## config.mk

```make
export PLATFORM = ihp-sg13g2
export DESIGN_NAME = jk_multimode_reg
export DESIGN_NICKNAME = d
export VERILOG_FILES = /design/src/rtl/jk_pkg.sv /design/src/rtl/jk_cell.sv /design/src/rtl/jk_multimode_reg.sv
export SDC_FILE = /design/constraint.sdc
export NUM_CORES = 1
export LEC_CHECK = 0
export BUFFER_PORTS_ARGS = -buffer_cell sg13g2_buf_4
export CAP_MARGIN = 20
export CELL_PAD_IN_SITES_DETAIL_PLACEMENT = 1
export CELL_PAD_IN_SITES_GLOBAL_PLACEMENT = 1
export CORE_MARGIN = 20
export CORE_UTILIZATION = 37
export CTS_CLUSTER_SIZE = 5
export DETAILED_ROUTE_END_ITERATION = 6
export PLACE_DENSITY = 0.81
export SYNTH_ARGS = -nofsm -noshare
export SYNTH_HDL_FRONTEND = slang
export SYNTH_SLANG_ARGS = --single-unit
```

## constraint.sdc

```tcl
create_clock -name clk -period 1.3 [get_ports clk]
set_clock_uncertainty 0.1 [all_clocks]
set_input_delay 0.195 -clock clk [delete_from_list [all_inputs] [get_ports clk]]
set_output_delay 0.195 -clock clk [all_outputs]
set_load 0.005 [all_outputs]
```

## src/rtl/jk_pkg.sv

```systemverilog
// Shared types and limits for the JK multimode register bank.
package jk_pkg;

  localparam int unsigned JK_MAX_WIDTH = 32;

  typedef enum logic [1:0] {
    JK_MODE_JK    = 2'd0,
    JK_MODE_LOAD  = 2'd1,
    JK_MODE_COUNT = 2'd2,
    JK_MODE_SHIFT = 2'd3
  } jk_mode_t;

endpackage

```

## src/rtl/jk_cell.sv

```systemverilog
// Single JK flip-flop with clock enable and synchronous active-high reset to rst_val.
module jk_cell (
  input  logic clk,
  input  logic rst,
  input  logic rst_val,
  input  logic ce,
  input  logic j,
  input  logic k,
  output logic q
);

  always_ff @(posedge clk) begin
    if (rst) begin
      q <= rst_val;
    end else if (ce) begin
      unique case ({j, k})
        2'b00:   q <= q;
        2'b01:   q <= 1'b0;
        2'b10:   q <= 1'b1;
        default: q <= ~q;
      endcase
    end
  end

endmodule

```

## src/rtl/jk_multimode_reg.sv

```systemverilog
// WIDTH-bit register bank of JK cells: per-bit JK, parallel load, up/down count, left shift.
// Define JK_MULTIMODE_SAT_EN to make COUNT mode saturate instead of wrapping.
module jk_multimode_reg
  import jk_pkg::*;
#(
  parameter int unsigned       WIDTH     = 8,
  parameter logic [WIDTH-1:0]  RESET_VAL = '0
) (
  input  logic             clk,
  input  logic             rst,
  input  logic             en,
  input  logic [1:0]       mode,
  input  logic [WIDTH-1:0] j,
  input  logic [WIDTH-1:0] k,
  input  logic [WIDTH-1:0] d,
  input  logic             up,
  input  logic             ser_in,
  output logic [WIDTH-1:0] q,
  output logic [WIDTH-1:0] q_not,
  output logic             ser_out,
  output logic             tc
);

  if (WIDTH < 2 || WIDTH > JK_MAX_WIDTH) begin : g_width_check
    $error("jk_multimode_reg: WIDTH out of range");
  end

  jk_mode_t         w_mode;
  logic [WIDTH-1:0] w_q;
  logic [WIDTH-1:0] w_j;
  logic [WIDTH-1:0] w_k;
  logic [WIDTH-1:0] w_toggle;
  logic [WIDTH-1:0] w_shift;
  logic             w_at_limit;

  assign w_mode     = jk_mode_t'(mode);
  assign w_at_limit = up ? (&w_q) : ~(|w_q);
  assign w_shift    = {w_q[WIDTH-2:0], ser_in};

  // Counting as JK toggles: bit i flips when every lower bit is 1 (up) or 0 (down).
  always_comb begin
    logic v_chain;
    w_toggle = '0;
    v_chain  = 1'b1;
    for (int unsigned i = 0; i < WIDTH; i++) begin
      w_toggle[i] = v_chain;
      v_chain     = v_chain & (up ? w_q[i] : ~w_q[i]);
    end
`ifdef JK_MULTIMODE_SAT_EN
    if (w_at_limit) w_toggle = '0;
`endif
  end

  always_comb begin
    w_j = '0;
    w_k = '0;
    unique case (w_mode)
      JK_MODE_JK: begin
        w_j = j;
        w_k = k;
      end
      JK_MODE_LOAD: begin
        w_j = d;
        w_k = ~d;
      end
      JK_MODE_COUNT: begin
        w_j = w_toggle;
        w_k = w_toggle;
      end
      JK_MODE_SHIFT: begin
        w_j = w_shift;
        w_k = ~w_shift;
      end
      default: begin
        w_j = '0;
        w_k = '0;
      end
    endcase
  end

  for (genvar gi = 0; gi < WIDTH; gi++) begin : g_cell
    jk_cell u_cell (
      .clk     (clk),
      .rst     (rst),
      .rst_val (RESET_VAL[gi]),
      .ce      (en),
      .j       (w_j[gi]),
      .k       (w_k[gi]),
      .q       (w_q[gi])
    );
  end

  assign q       = w_q;
  assign q_not   = ~w_q;
  assign ser_out = w_q[WIDTH-1];
  assign tc      = (w_mode == JK_MODE_COUNT) && en && w_at_limit;

endmodule

```

# ---- Word level (Yosys, flattened, before mapping)
# Cells that the tools add are included.
# W data, S select, Z words.
dict set report word_totals {
  inputBits 31
  n_memories 0
  word_cells 92
  mem_bits_rw 0
  output_inout_bits 18
  rom_bits 0
  register_bits 8
  latchBits 0
}
dict set report classes {
  order_cmp 0
  n_reduce_logical 21
  n_bitwise 26
  n_div 0
  add_sub_neg 0
  eq_ne 19
  n_mul 0
  shifts 0
  muxes 18
}
# cell count
set op_table {}
lappend op_table {{$pmux W8 S4} 2}
lappend op_table {{$not A8 Y8} 3}
lappend op_table {{$pmux W1 S3} 8}
lappend op_table {{$eq A2 B2 Y1 const B} 10}
lappend op_table {{$eq A2 B1 Y1 const B} 9}
lappend op_table {{$logic_not A2 Y1} 9}
lappend op_table {{$not A1 Y1} 17}
lappend op_table {{$reduce_and A2 Y1} 8}
lappend op_table {{$mux W1} 8}
lappend op_table {{$reduce_and A8 Y1} 1}
lappend op_table {{$reduce_or A8 Y1} 1}
lappend op_table {{$and A1 B1 Y1} 6}
lappend op_table {{$logic_and A1 B1 Y1} 2}

# ---- Longest topological paths before layout
# Gate-level depths: netlist (run 1).
dict set report logic_depth {
  depth_word 12
  ltp_mapped 7
  mapped_depth_nobuf 5
}

# ---- Modules after synthesis
# A second synthesis (run 1) with hierarchy kept.
dict set report hier_totals {
  hier_cells 150
  hier_area_um2 1991.9
}
# module n_inst seq_area_each_um2 cells_each area_each_um2
set modules_own_cells {}
lappend modules_own_cells {jk_multimode_reg 1 0.0 102 1193.6}
lappend modules_own_cells {jk_cell 8 49.0 6 99.8}

# ---- Worst setup path before layout (run 1)
# No wires, ideal clock.
dict set report synth_timing {
  path_type {register -> output}
  startpoint {register g_cell[2].u_cell.q}
  endpoint {output tc}
  t_required_ns 1.005
  path_buffers 0
  path_stages_with_launch 5
  setup_slack_ns 0.180
  arrival_ns 0.825
  cell_sequence {dfrbpq_1 and4_1 nand4_1 o21ai_1 and3_1}
}
dict set report synth_via {
  elab_chain_len 4
  word_cells_on_any_way 5
  classes_between {mux (1); bitwise (1); reduce/logical (3)}
}
# element line
set synth_rtl {}
lappend synth_rtl {{start: declaration} jk_cell.sv:9} ;# output logic q
lappend synth_rtl {{start signal: assignment} jk_cell.sv:14} ;# q <= rst_val;
lappend synth_rtl {{start signal: assignment} jk_cell.sv:17} ;# 2'b00: q <= q;
lappend synth_rtl {{start signal: assignment} jk_cell.sv:20} ;# default: q <= ~q;
lappend synth_rtl {{$reduce_or A8 Y1} jk_multimode_reg.sv:37} ;# assign w_at_limit = up ? (&w_q) : ~(|w_q);
lappend synth_rtl {{$not A1 Y1} jk_multimode_reg.sv:37}
lappend synth_rtl {{$mux W1 *} jk_multimode_reg.sv:37}
lappend synth_rtl {{$logic_and A1 B1 Y1 *} jk_multimode_reg.sv:96} ;# assign tc = (w_mode == JK_MODE_COUNT) && en && w_at_limit;
lappend synth_rtl {{end: declaration} jk_multimode_reg.sv:21} ;# output logic tc
# Mark *: on every way between the ends. The rest lies on a longest branch, timed or not.

# ---- Final worst setup path (run 1)
# Ends and elaborated chain as after synthesis.

==> flow_summary.toml, run 1 <==
[run_status]
status = "finished with violations"
violations = "setup timing"

[timing]
slew_headroom_pct = 93.1
setup_viol = 1
tightest_slew_ns = 0.173
hold_violations = 0
whs_ns = 0.0916
fin_ws_ns = -0.0191
timing.setup.tns_ns = -0.0191
period_share_pct = 101
drv_fanout = 0
fmax_mhz = 758
slew_violations = 0
fin_crit_ns = 1.32
rsz0062_at_grt = "true"

[placement]
dpl.hpwl_microns = 4800
port_buffers = 48
placed_area_sq_um = 2520
place_congestion = 0.549
place_ws_ns = -0.0503

[worst_hold_path]
worstHoldEndpoint = "g_cell[4].u_cell.q"
whs_path_depth = 2
hold_class = "in2reg"
worstHoldStart = "rst"

[setup_path]
cp-end-kind = "output port"
start_kind = "flip-flop"
crit_type = "reg2out"
rrSetupSlack_ns = 0.08
worstReg2RegEnd = "g_cell[5].u_cell.q"
rr_worst_depth = 7
worstPathRequired_ns = 1.00
path_max_fanout = 3
cp_data_arrival_time_ns = 1.02
r2r-start = "g_cell[2].u_cell.q"

[final_layout]
area_delta_synth_final_pct = 38.7
reg_top3 = "g_cell.u_cell.q (8)"
final_cell_mix = "51 x buf_4, 19 x buf_1, 13 x o21ai_1"
drive_gt1_share_pct = 30.8
fin_nets = 247
diodes = 0
top_register = "g_cell.u_cell.q"
fin_area_sq_um = 2640
layout_commonest_cell = "buf_4"
largest_register_ffs = 8

[cts]
clk_pin_slew_ns = 0.04
worstSkewPairLatency_ns = 0.17
cts_tree = "done"
cts_hold_buf = 0
htree_levels = 1
cts-root-buf = "buf_4"
clock-sinks = 8
cts_buffer_depth = 2
tritoncts.num_buffers = 3

[drt]
avgViaCountPerCell = 5.68
wire_per_inst_microns = 26.1
first_iter_violations = 59
drcViolationCount = 0
vias = 1216
routed_wl_microns = 5590
ant_nets = 0
drt-pass1-iter-count = 4

[yosys]
yosysTopAreaCellShare_pct = 20.6
synth_cells = 151
synth_area_sq_um = 1910
synthDistinctLibCells = 31
syn_avg_cell_area_sq_um = 12.6
synth.largest_area_cell = "dfrbpq_1"
ys_seq_area_share_pct = 20.6
ys_ff_latch = 8
ys_top_cells_by_area = "dfrbpq_1 21%, mux2_1 7.6%, buf_8 7.4%"
yosys_warnings = 1

[pwr]
leakage_nw = 131
p_switching_w = 0.000208
clock_power_share_pct = 18.0
powerDensity_nw_per_um2 = 306
vdd_drop_max_mv = 2.06
seq_power_share_pct = 45.9
power_w = 0.000808
pwr-share-comb_pct = 36.0
cellInternalPower_w = 0.000600
switching_share_pct = 25.7

[global_routing]
grt_max_degree = 9
grt_overflow_total = 0
grt_use_total_pct = 6.34
grt_pass1_vias = 1308
antenna_found_initial = 0
grt_pass1_wl_microns = 8620

[floorplanning]
ios = 49
tap_cells = 0
die_x_microns = 112
core_area_sq_um = 4870
die_h_microns = 112
rows = 18
dieArea_sq_um = 12500
initial_core_util_pct = 39.1

[flow_run]
maxCapViolations = 0
## power by group through the flow
stage | Combinational [W] | Clock (W) | Sequential [W]
global route | 0.000319 | 0.000157 | 0.000373
finish | 0.000291 | 0.000146 | 0.000371
global placement | 0.000273 | 0 | 0.000372
CTS | 0.000287 | 0.000146 | 0.000372
detailed placement | 0.000281 | 0 | 0.000373
floorplan | 0.000166 | 0 | 0.000372
## cell type report
cell class / instances / area (sq um)
clock buffers: 3 / 43.5
fillers: 385 / 2220
inverters: 12 / 67.1
multi-input cells: 111 / 1200
flip-flops and latches: 8 / 396
tie cells: 8 / 58.1
repair buffers: 72 / 880
## layer usage
layer	up-vias	track usage [%]	wire, microns
Metal4	0	0	32
Metal3	8	9.05	2310
Metal1	651	-	-
Metal2	557	17.5	3250
Metal5	-	0	0
## synthesized netlist by cell type (all sizes together)
master   n
a21o     3
o21ai   13
a22oi    6
mux2     8
and3     2
or3      3
or2      2
tiehi    1
nand2b   8
and2     3
nand2    9
buf     19
nand4    3
dfrbpq   8
and4     1
inv     12
nor3     5
nand3    4
nor2b    4
a221oi   8
xnor2    3
nor4     2
a21oi   14
nor2    10
## how the worst max path moves through the flow
| stage | cells past startpoint | startpoint | slack [ns] | to |
|---|---|---|---|---|
| 5_1_grt | 5 | g_cell[2].u_cell.q | -0.11 | tc |
| 2_1_floorplan | 4 | g_cell[2].u_cell.q | 0.18 | tc |
| 3_3_place_gp | 6 | up | -0.009 | g_cell[7].u_cell.q |
| 3_5_place_dp | 6 | up | -0.05 | g_cell[7].u_cell.q |
| 6_report | 5 | g_cell[2].u_cell.q | -0.02 | tc |
| 4_1_cts | 5 | g_cell[3].u_cell.q | -0.02 | tc |
## cell families (layout without fill, tap and decap cells)
| group | Yosys count | after routing | synth area share [%] |
|---|---|---|---|
| and+or+nand+nor | 56 | 56 | 26.8 |
| DFF | 8 | 8 | 20.6 |
| buffers and inverters | 31 | 87 | 17.1 |
| AOI/OAI and AO/OA | 44 | 44 | 25.2 |
| muxes | 8 | 8 | 7.62 |
| other | 1 | 8 | 0.381 |
| xor gates and xnor gates | 3 | 3 | 2.29 |
## critical path, cell delays in order, from the launching register on
cell	delay, ns
dfrbpq_2	0.20
and4_1	0.16
nand4_1	0.14
o21ai_1	0.13
and3_1	0.13
buf_4	0.09
## stage by stage
| stage | std cells | utilization (%) |
|---|---|---|
| 3_5_place_dp | 204 | 51.8 |
| 5_1_grt | 214 | 54.3 |
| 2_1_floorplan | 158 | - |
| 3_3_place_gp | 204 | 51.8 |
| 4_1_cts | 210 | 53.6 |
| 6_report | 214 | 54.3 |
## what timing repair did
action	CTS	global route
endpoints found under the setup margin	1	3
setup buffers	3	4
gates resized for setup	4	2
pin swaps	4	6
No activity file was read; power rests on OpenSTA's default activity.
==> run 2: changes to the inputs <==
PLACE_DENSITY = 0.89   (was 0.81)
==> run 2 against run 1 <==
The run still ends with setup timing unresolved. Register-to-register slack got worse by 0.11 ns. Clock power barely moved. Global-route usage rose by 0.38 points. Maximum frequency fell by 3.7%. Largest cell class unchanged. Count of clock-buffer cells in the layout did not move. Critical path depth rose by 1. Critical endpoint unchanged. Non-clock buffer count rose by 6. Total power rose by 1.2%.
==> flow_summary.toml, run 2 (synthesis results as in run 1) <==
[timing]
fin_crit_ns = 1.37
slew_violations = 0
hold_violations = 0
whs_ns = 0.0993
timing.setup.tns_ns = -0.102
fin_ws_ns = -0.0704
period_share_pct = 105
slew_headroom_pct = 93.2
setup_viol = 2
fmax_mhz = 730
drv_fanout = 0
tightest_slew_ns = 0.172
rsz0062_at_grt = "true"

[final_layout]
top_register = "g_cell.u_cell.q"
fin_nets = 253
drive_gt1_share_pct = 30.0
final_cell_count_no_fill = 220
area_delta_synth_final_pct = 41.1
nFillCells = 386
largest_register_ffs = 8
reg_top3 = "g_cell.u_cell.q (8)"
fin_area_sq_um = 2690
regArea_sq_um = 397
final_cell_mix = "51 x buf_4, 26 x buf_1, 13 x o21ai_1"
layout_commonest_cell = "buf_4"
multi_input_area_sq_um = 1200
diodes = 0

[global_routing]
antenna_found_initial = 0
grt_max_degree = 9
grt_pass1_wl_microns = 9420
grt_pass1_vias = 1369
grt_use_total_pct = 6.72
grt_overflow_total = 0

[drt]
vias = 1315
dr_wl_metal3_microns = 2420
wl_metal2_microns = 3370
avgViaCountPerCell = 5.98
ant_nets = 0
wire_per_inst_microns = 27.3
wl_metal4_microns = 223
dr.max_layer_used = "Metal4"
first_iter_violations = 50
drt-pass1-iter-count = 4
routed_wl_microns = 6020
drcViolationCount = 0

[floorplanning]
core_area_sq_um = 4870
tap_cells = 0
rows = 18
ios = 49
dieArea_sq_um = 12500
die_x_microns = 112
initial_core_util_pct = 39.1
die_h_microns = 112

[placement]
place_congestion = 0.541
placed_area_sq_um = 2550
port_buffers = 48
dpl.hpwl_microns = 4920
place_inst = 208
place_ws_ns = 0.00572

[pwr]
powerDensity_nw_per_um2 = 304
leakage_nw = 125
vdd_drop_max_mv = 1.19

[flow_run]
maxCapViolations = 0

[cts]
tritoncts.num_buffers = 3
worstSkewPairLatency_ns = 0.17
cts-root-buf = "buf_4"
htree_levels = 1
clk_pin_slew_ns = 0.04
cts_tree = "done"
cts_buffer_depth = 2
clock-sinks = 8

[setup_path]
start_kind = "flip-flop"
cp-end-kind = "output port"
path_max_fanout = 3
crit_type = "reg2out"
worstPathRequired_ns = 1.00
cp_data_arrival_time_ns = 1.08

[run_status]
violations = "setup timing"
status = "finished with violations"

[worst_hold_path]
hold_class = "in2reg"
## run 2: layout make-up
cell class                      count  area share, %
Inverter                           12           2.50
Timing Repair Buffer               78           34.3
Multi-Input combinational cell    111           44.7
Clock buffer                        3           1.62
Sequential cell                     8           14.8
Tie cell                            8           2.16
## run 2: routing by layer
layer,global-route usage [%],vias up
Metal5,0,-
Metal4,0,0
Metal3,9.13,48
Metal2,19.1,605
Metal1,-,662
## run 2: through the flow
step	utilization, %	power, W
CTS	54.7	0.000813
detailed placement	52.4	0.000657
floorplan	-	0.000538
finish	55.3	0.000818
global placement	52.4	0.000647
global route	55.3	0.000858
## run 2: final timing paths
| path | startpoint | to | slack (ns) | depth (start not counted) |
|---|---|---|---|---|
| setup reg to reg | g_cell[3].u_cell.q | g_cell[6].u_cell.q | -0.03 | 10 |
| hold reg to reg | g_cell[7].u_cell.q | g_cell[7].u_cell.q | 0.33 | 2 |
| hold / removal | rst | g_cell[1].u_cell.q | 0.1 | 2 |
| setup / recovery | g_cell[2].u_cell.q | tc | -0.07 | 6 |
## run 2: power breakdown
group / total [W] / switching (W) / internal [W]
Clock: 0.000149 / 0.0000647 / 0.0000846
Sequential: 0.000373 / 0.0000142 / 0.000358
Combinational: 0.000296 / 0.000137 / 0.000159
## run 2: worst max-delay path, stage by stage (launching register included)
cell and delay (ns):
dfrbpq_2 0.19, buf_1 0.07, nor4_2 0.17, nand4_1 0.15
o21ai_1 0.09, and3_1 0.15, buf_4 0.09
## run 2: what timing repair did
action,CTS,global route
hold buffers,0,0
setup buffers,7,2
endpoints found under the hold margin,0,0
resized for setup,5,1
pin swaps,5,4
endpoints found under the setup margin,1,4
==> run 3: changes to the inputs <==
ABC_CLOCK_PERIOD_IN_PS = 1300   (was unset)
GPL_TIMING_DRIVEN = 1   (was unset)
SETUP_SLACK_MARGIN = 0.02   (was unset)
==> run 3 against run 2 <==
Hold slack about the same. Critical path type unchanged. Non-clock buffer count did not move. Largest cell class unchanged. Via count decreased by 0.23%. Total power decreased by 0.11%. Global-route usage stayed put. Maximum frequency up 0.13%. Clock power about the same. The flow still finishes with violations (setup timing). Sequential power hardly changed. Largest power group unchanged.
==> flow_summary.toml, run 3 (synthesis results as in run 1) <==
[timing]
hold_violations = 0
fin_crit_ns = 1.37
rsz0062_at_grt = "true"
whs_ns = 0.0995
fmax_mhz = 731
setup_viol = 2
slew_headroom_pct = 93.1
tightest_slew_ns = 0.172
period_share_pct = 105
drv_fanout = 0
fin_ws_ns = -0.0685
slew_violations = 0

[worst_hold_path]
worstHoldEndpoint = "g_cell[3].u_cell.q"
whs_path_depth = 2
hold_class = "in2reg"
worstHoldStart = "rst"

[floorplanning]
rows = 18
die_h_microns = 112
ios = 49
dieArea_sq_um = 12500
die_x_microns = 112
core_area_sq_um = 4870
tap_cells = 0
initial_core_util_pct = 39.1

[cts]
clock-sinks = 8
htree_levels = 1
cts_buffer_depth = 2
worstSkewPairLatency_ns = 0.17
tritoncts.num_buffers = 3
cts-root-buf = "buf_4"
cts_tree = "done"
clk_pin_slew_ns = 0.04

[setup_path]
cp-end-kind = "output port"
cp_slowest_cell = "dfrbpq_2"
worstReg2RegEnd = "g_cell[6].u_cell.q"
critPathLaunch = "g_cell[2].u_cell.q"
crit_type = "reg2out"
path_max_fanout = 3
worstPathRequired_ns = 1.00
r2r-start = "g_cell[3].u_cell.q"
path_depth = 6
critPathTopFamily = "simple AND/OR/NAND/NOR gates"
cp_data_arrival_time_ns = 1.07
cp_cell_sequence = "buf_1 -> nor4_2 -> nand4_1 -> o21ai_1 -> and3_1 -> buf_4"
slowest_delay_ns = 0.19
start_kind = "flip-flop"
path_buf_inv = 2
rr_worst_depth = 10
rrSetupSlack_ns = -0.03

[drt]
routed_wl_microns = 6010
avgViaCountPerCell = 5.96
vias = 1312
drt-pass1-iter-count = 4
ant_nets = 0
wire_per_inst_microns = 27.3
first_iter_violations = 88
drcViolationCount = 0

[pwr]
leakage_nw = 125
powerDensity_nw_per_um2 = 304
vdd_drop_max_mv = 1.19

[global_routing]
antenna_found_initial = 0
grt_max_degree = 9
grt_overflow_total = 0
grt_pass1_wl_microns = 9420
grt_use_total_pct = 6.72
grt_pass1_vias = 1369

[placement]
port_buffers = 48
placed_area_sq_um = 2550
place_congestion = 0.541
dpl.hpwl_microns = 4920

[final_layout]
area_delta_synth_final_pct = 41.2
drive_gt1_share_pct = 30.5
layout_commonest_cell = "buf_4"
top_register = "g_cell.u_cell.q"
final_cell_mix = "51 x buf_4, 25 x buf_1, 13 x o21ai_1"
fin_nets = 253
fin_area_sq_um = 2690
largest_register_ffs = 8
diodes = 0
reg_top3 = "g_cell.u_cell.q (8)"

[run_status]
status = "finished with violations"
violations = "setup timing"

[flow_run]
maxCapViolations = 0
-- run 3: cell types whose count changed in the layout (fill, tap and decap cells not counted) --
cell	delta
buf_1	-1
buf_2	+1
-- run 3: what timing repair did --
| item | CTS | global route |
|---|---|---|
| hold buffers | 0 | 0 |
| endpoints found under the setup margin | 1 | 4 |
| pin swaps | 5 | 5 |
| setup buffers | 7 | 2 |
| gates resized for setup | 5 | 2 |
-- run 3: final cells by class --
class                   count  area (sq um)
clock buffers               3          43.5
tie cells                   8          58.1
inverters                  12          67.1
flip-flops and latches      8           397
repair buffers             78           924
fillers                   386          2180
multi-input cells         111          1200
-- run 3: worst max-delay path by stage --
stage / to / slack, ns
2_1_floorplan: tc / 0.18
3_3_place_gp: g_cell[5].u_cell.q / 0.07
3_5_place_dp: g_cell[5].u_cell.q / 0.006
4_1_cts: tc / -0.001
5_1_grt: tc / -0.10
6_report: tc / -0.07
-- run 3: where the power goes --
group / internal [W] / total [W] / switching (W)
Sequential: 0.000358 / 0.000373 / 0.0000142
Combinational: 0.000160 / 0.000296 / 0.000137
Clock: 0.0000846 / 0.000148 / 0.0000637
-- run 3: per-stage QoR --
step	total power (W)	TNS, ns	setup WS (ns)	util, %	std cells
2_1_floorplan	0.000538	0	0.180	-	158
3_3_place_gp	0.000647	0	0.0669	52.4	208
3_5_place_dp	0.000657	0	0.00572	52.4	208
4_1_cts	0.000813	-0.00135	-0.00135	54.7	218
5_1_grt	0.000858	-0.212	-0.103	55.3	220
6_report	0.000817	-0.0984	-0.0685	55.3	220
-- run 3: routing by layer --
layer | global-route usage, % | routed length [microns] | share of wire [%]
Metal2 | 19.1 | 3390 | 56
Metal3 | 9.13 | 2400 | 40
Metal4 | 0 | 223 | 3.7
Metal5 | 0 | 0 | 0
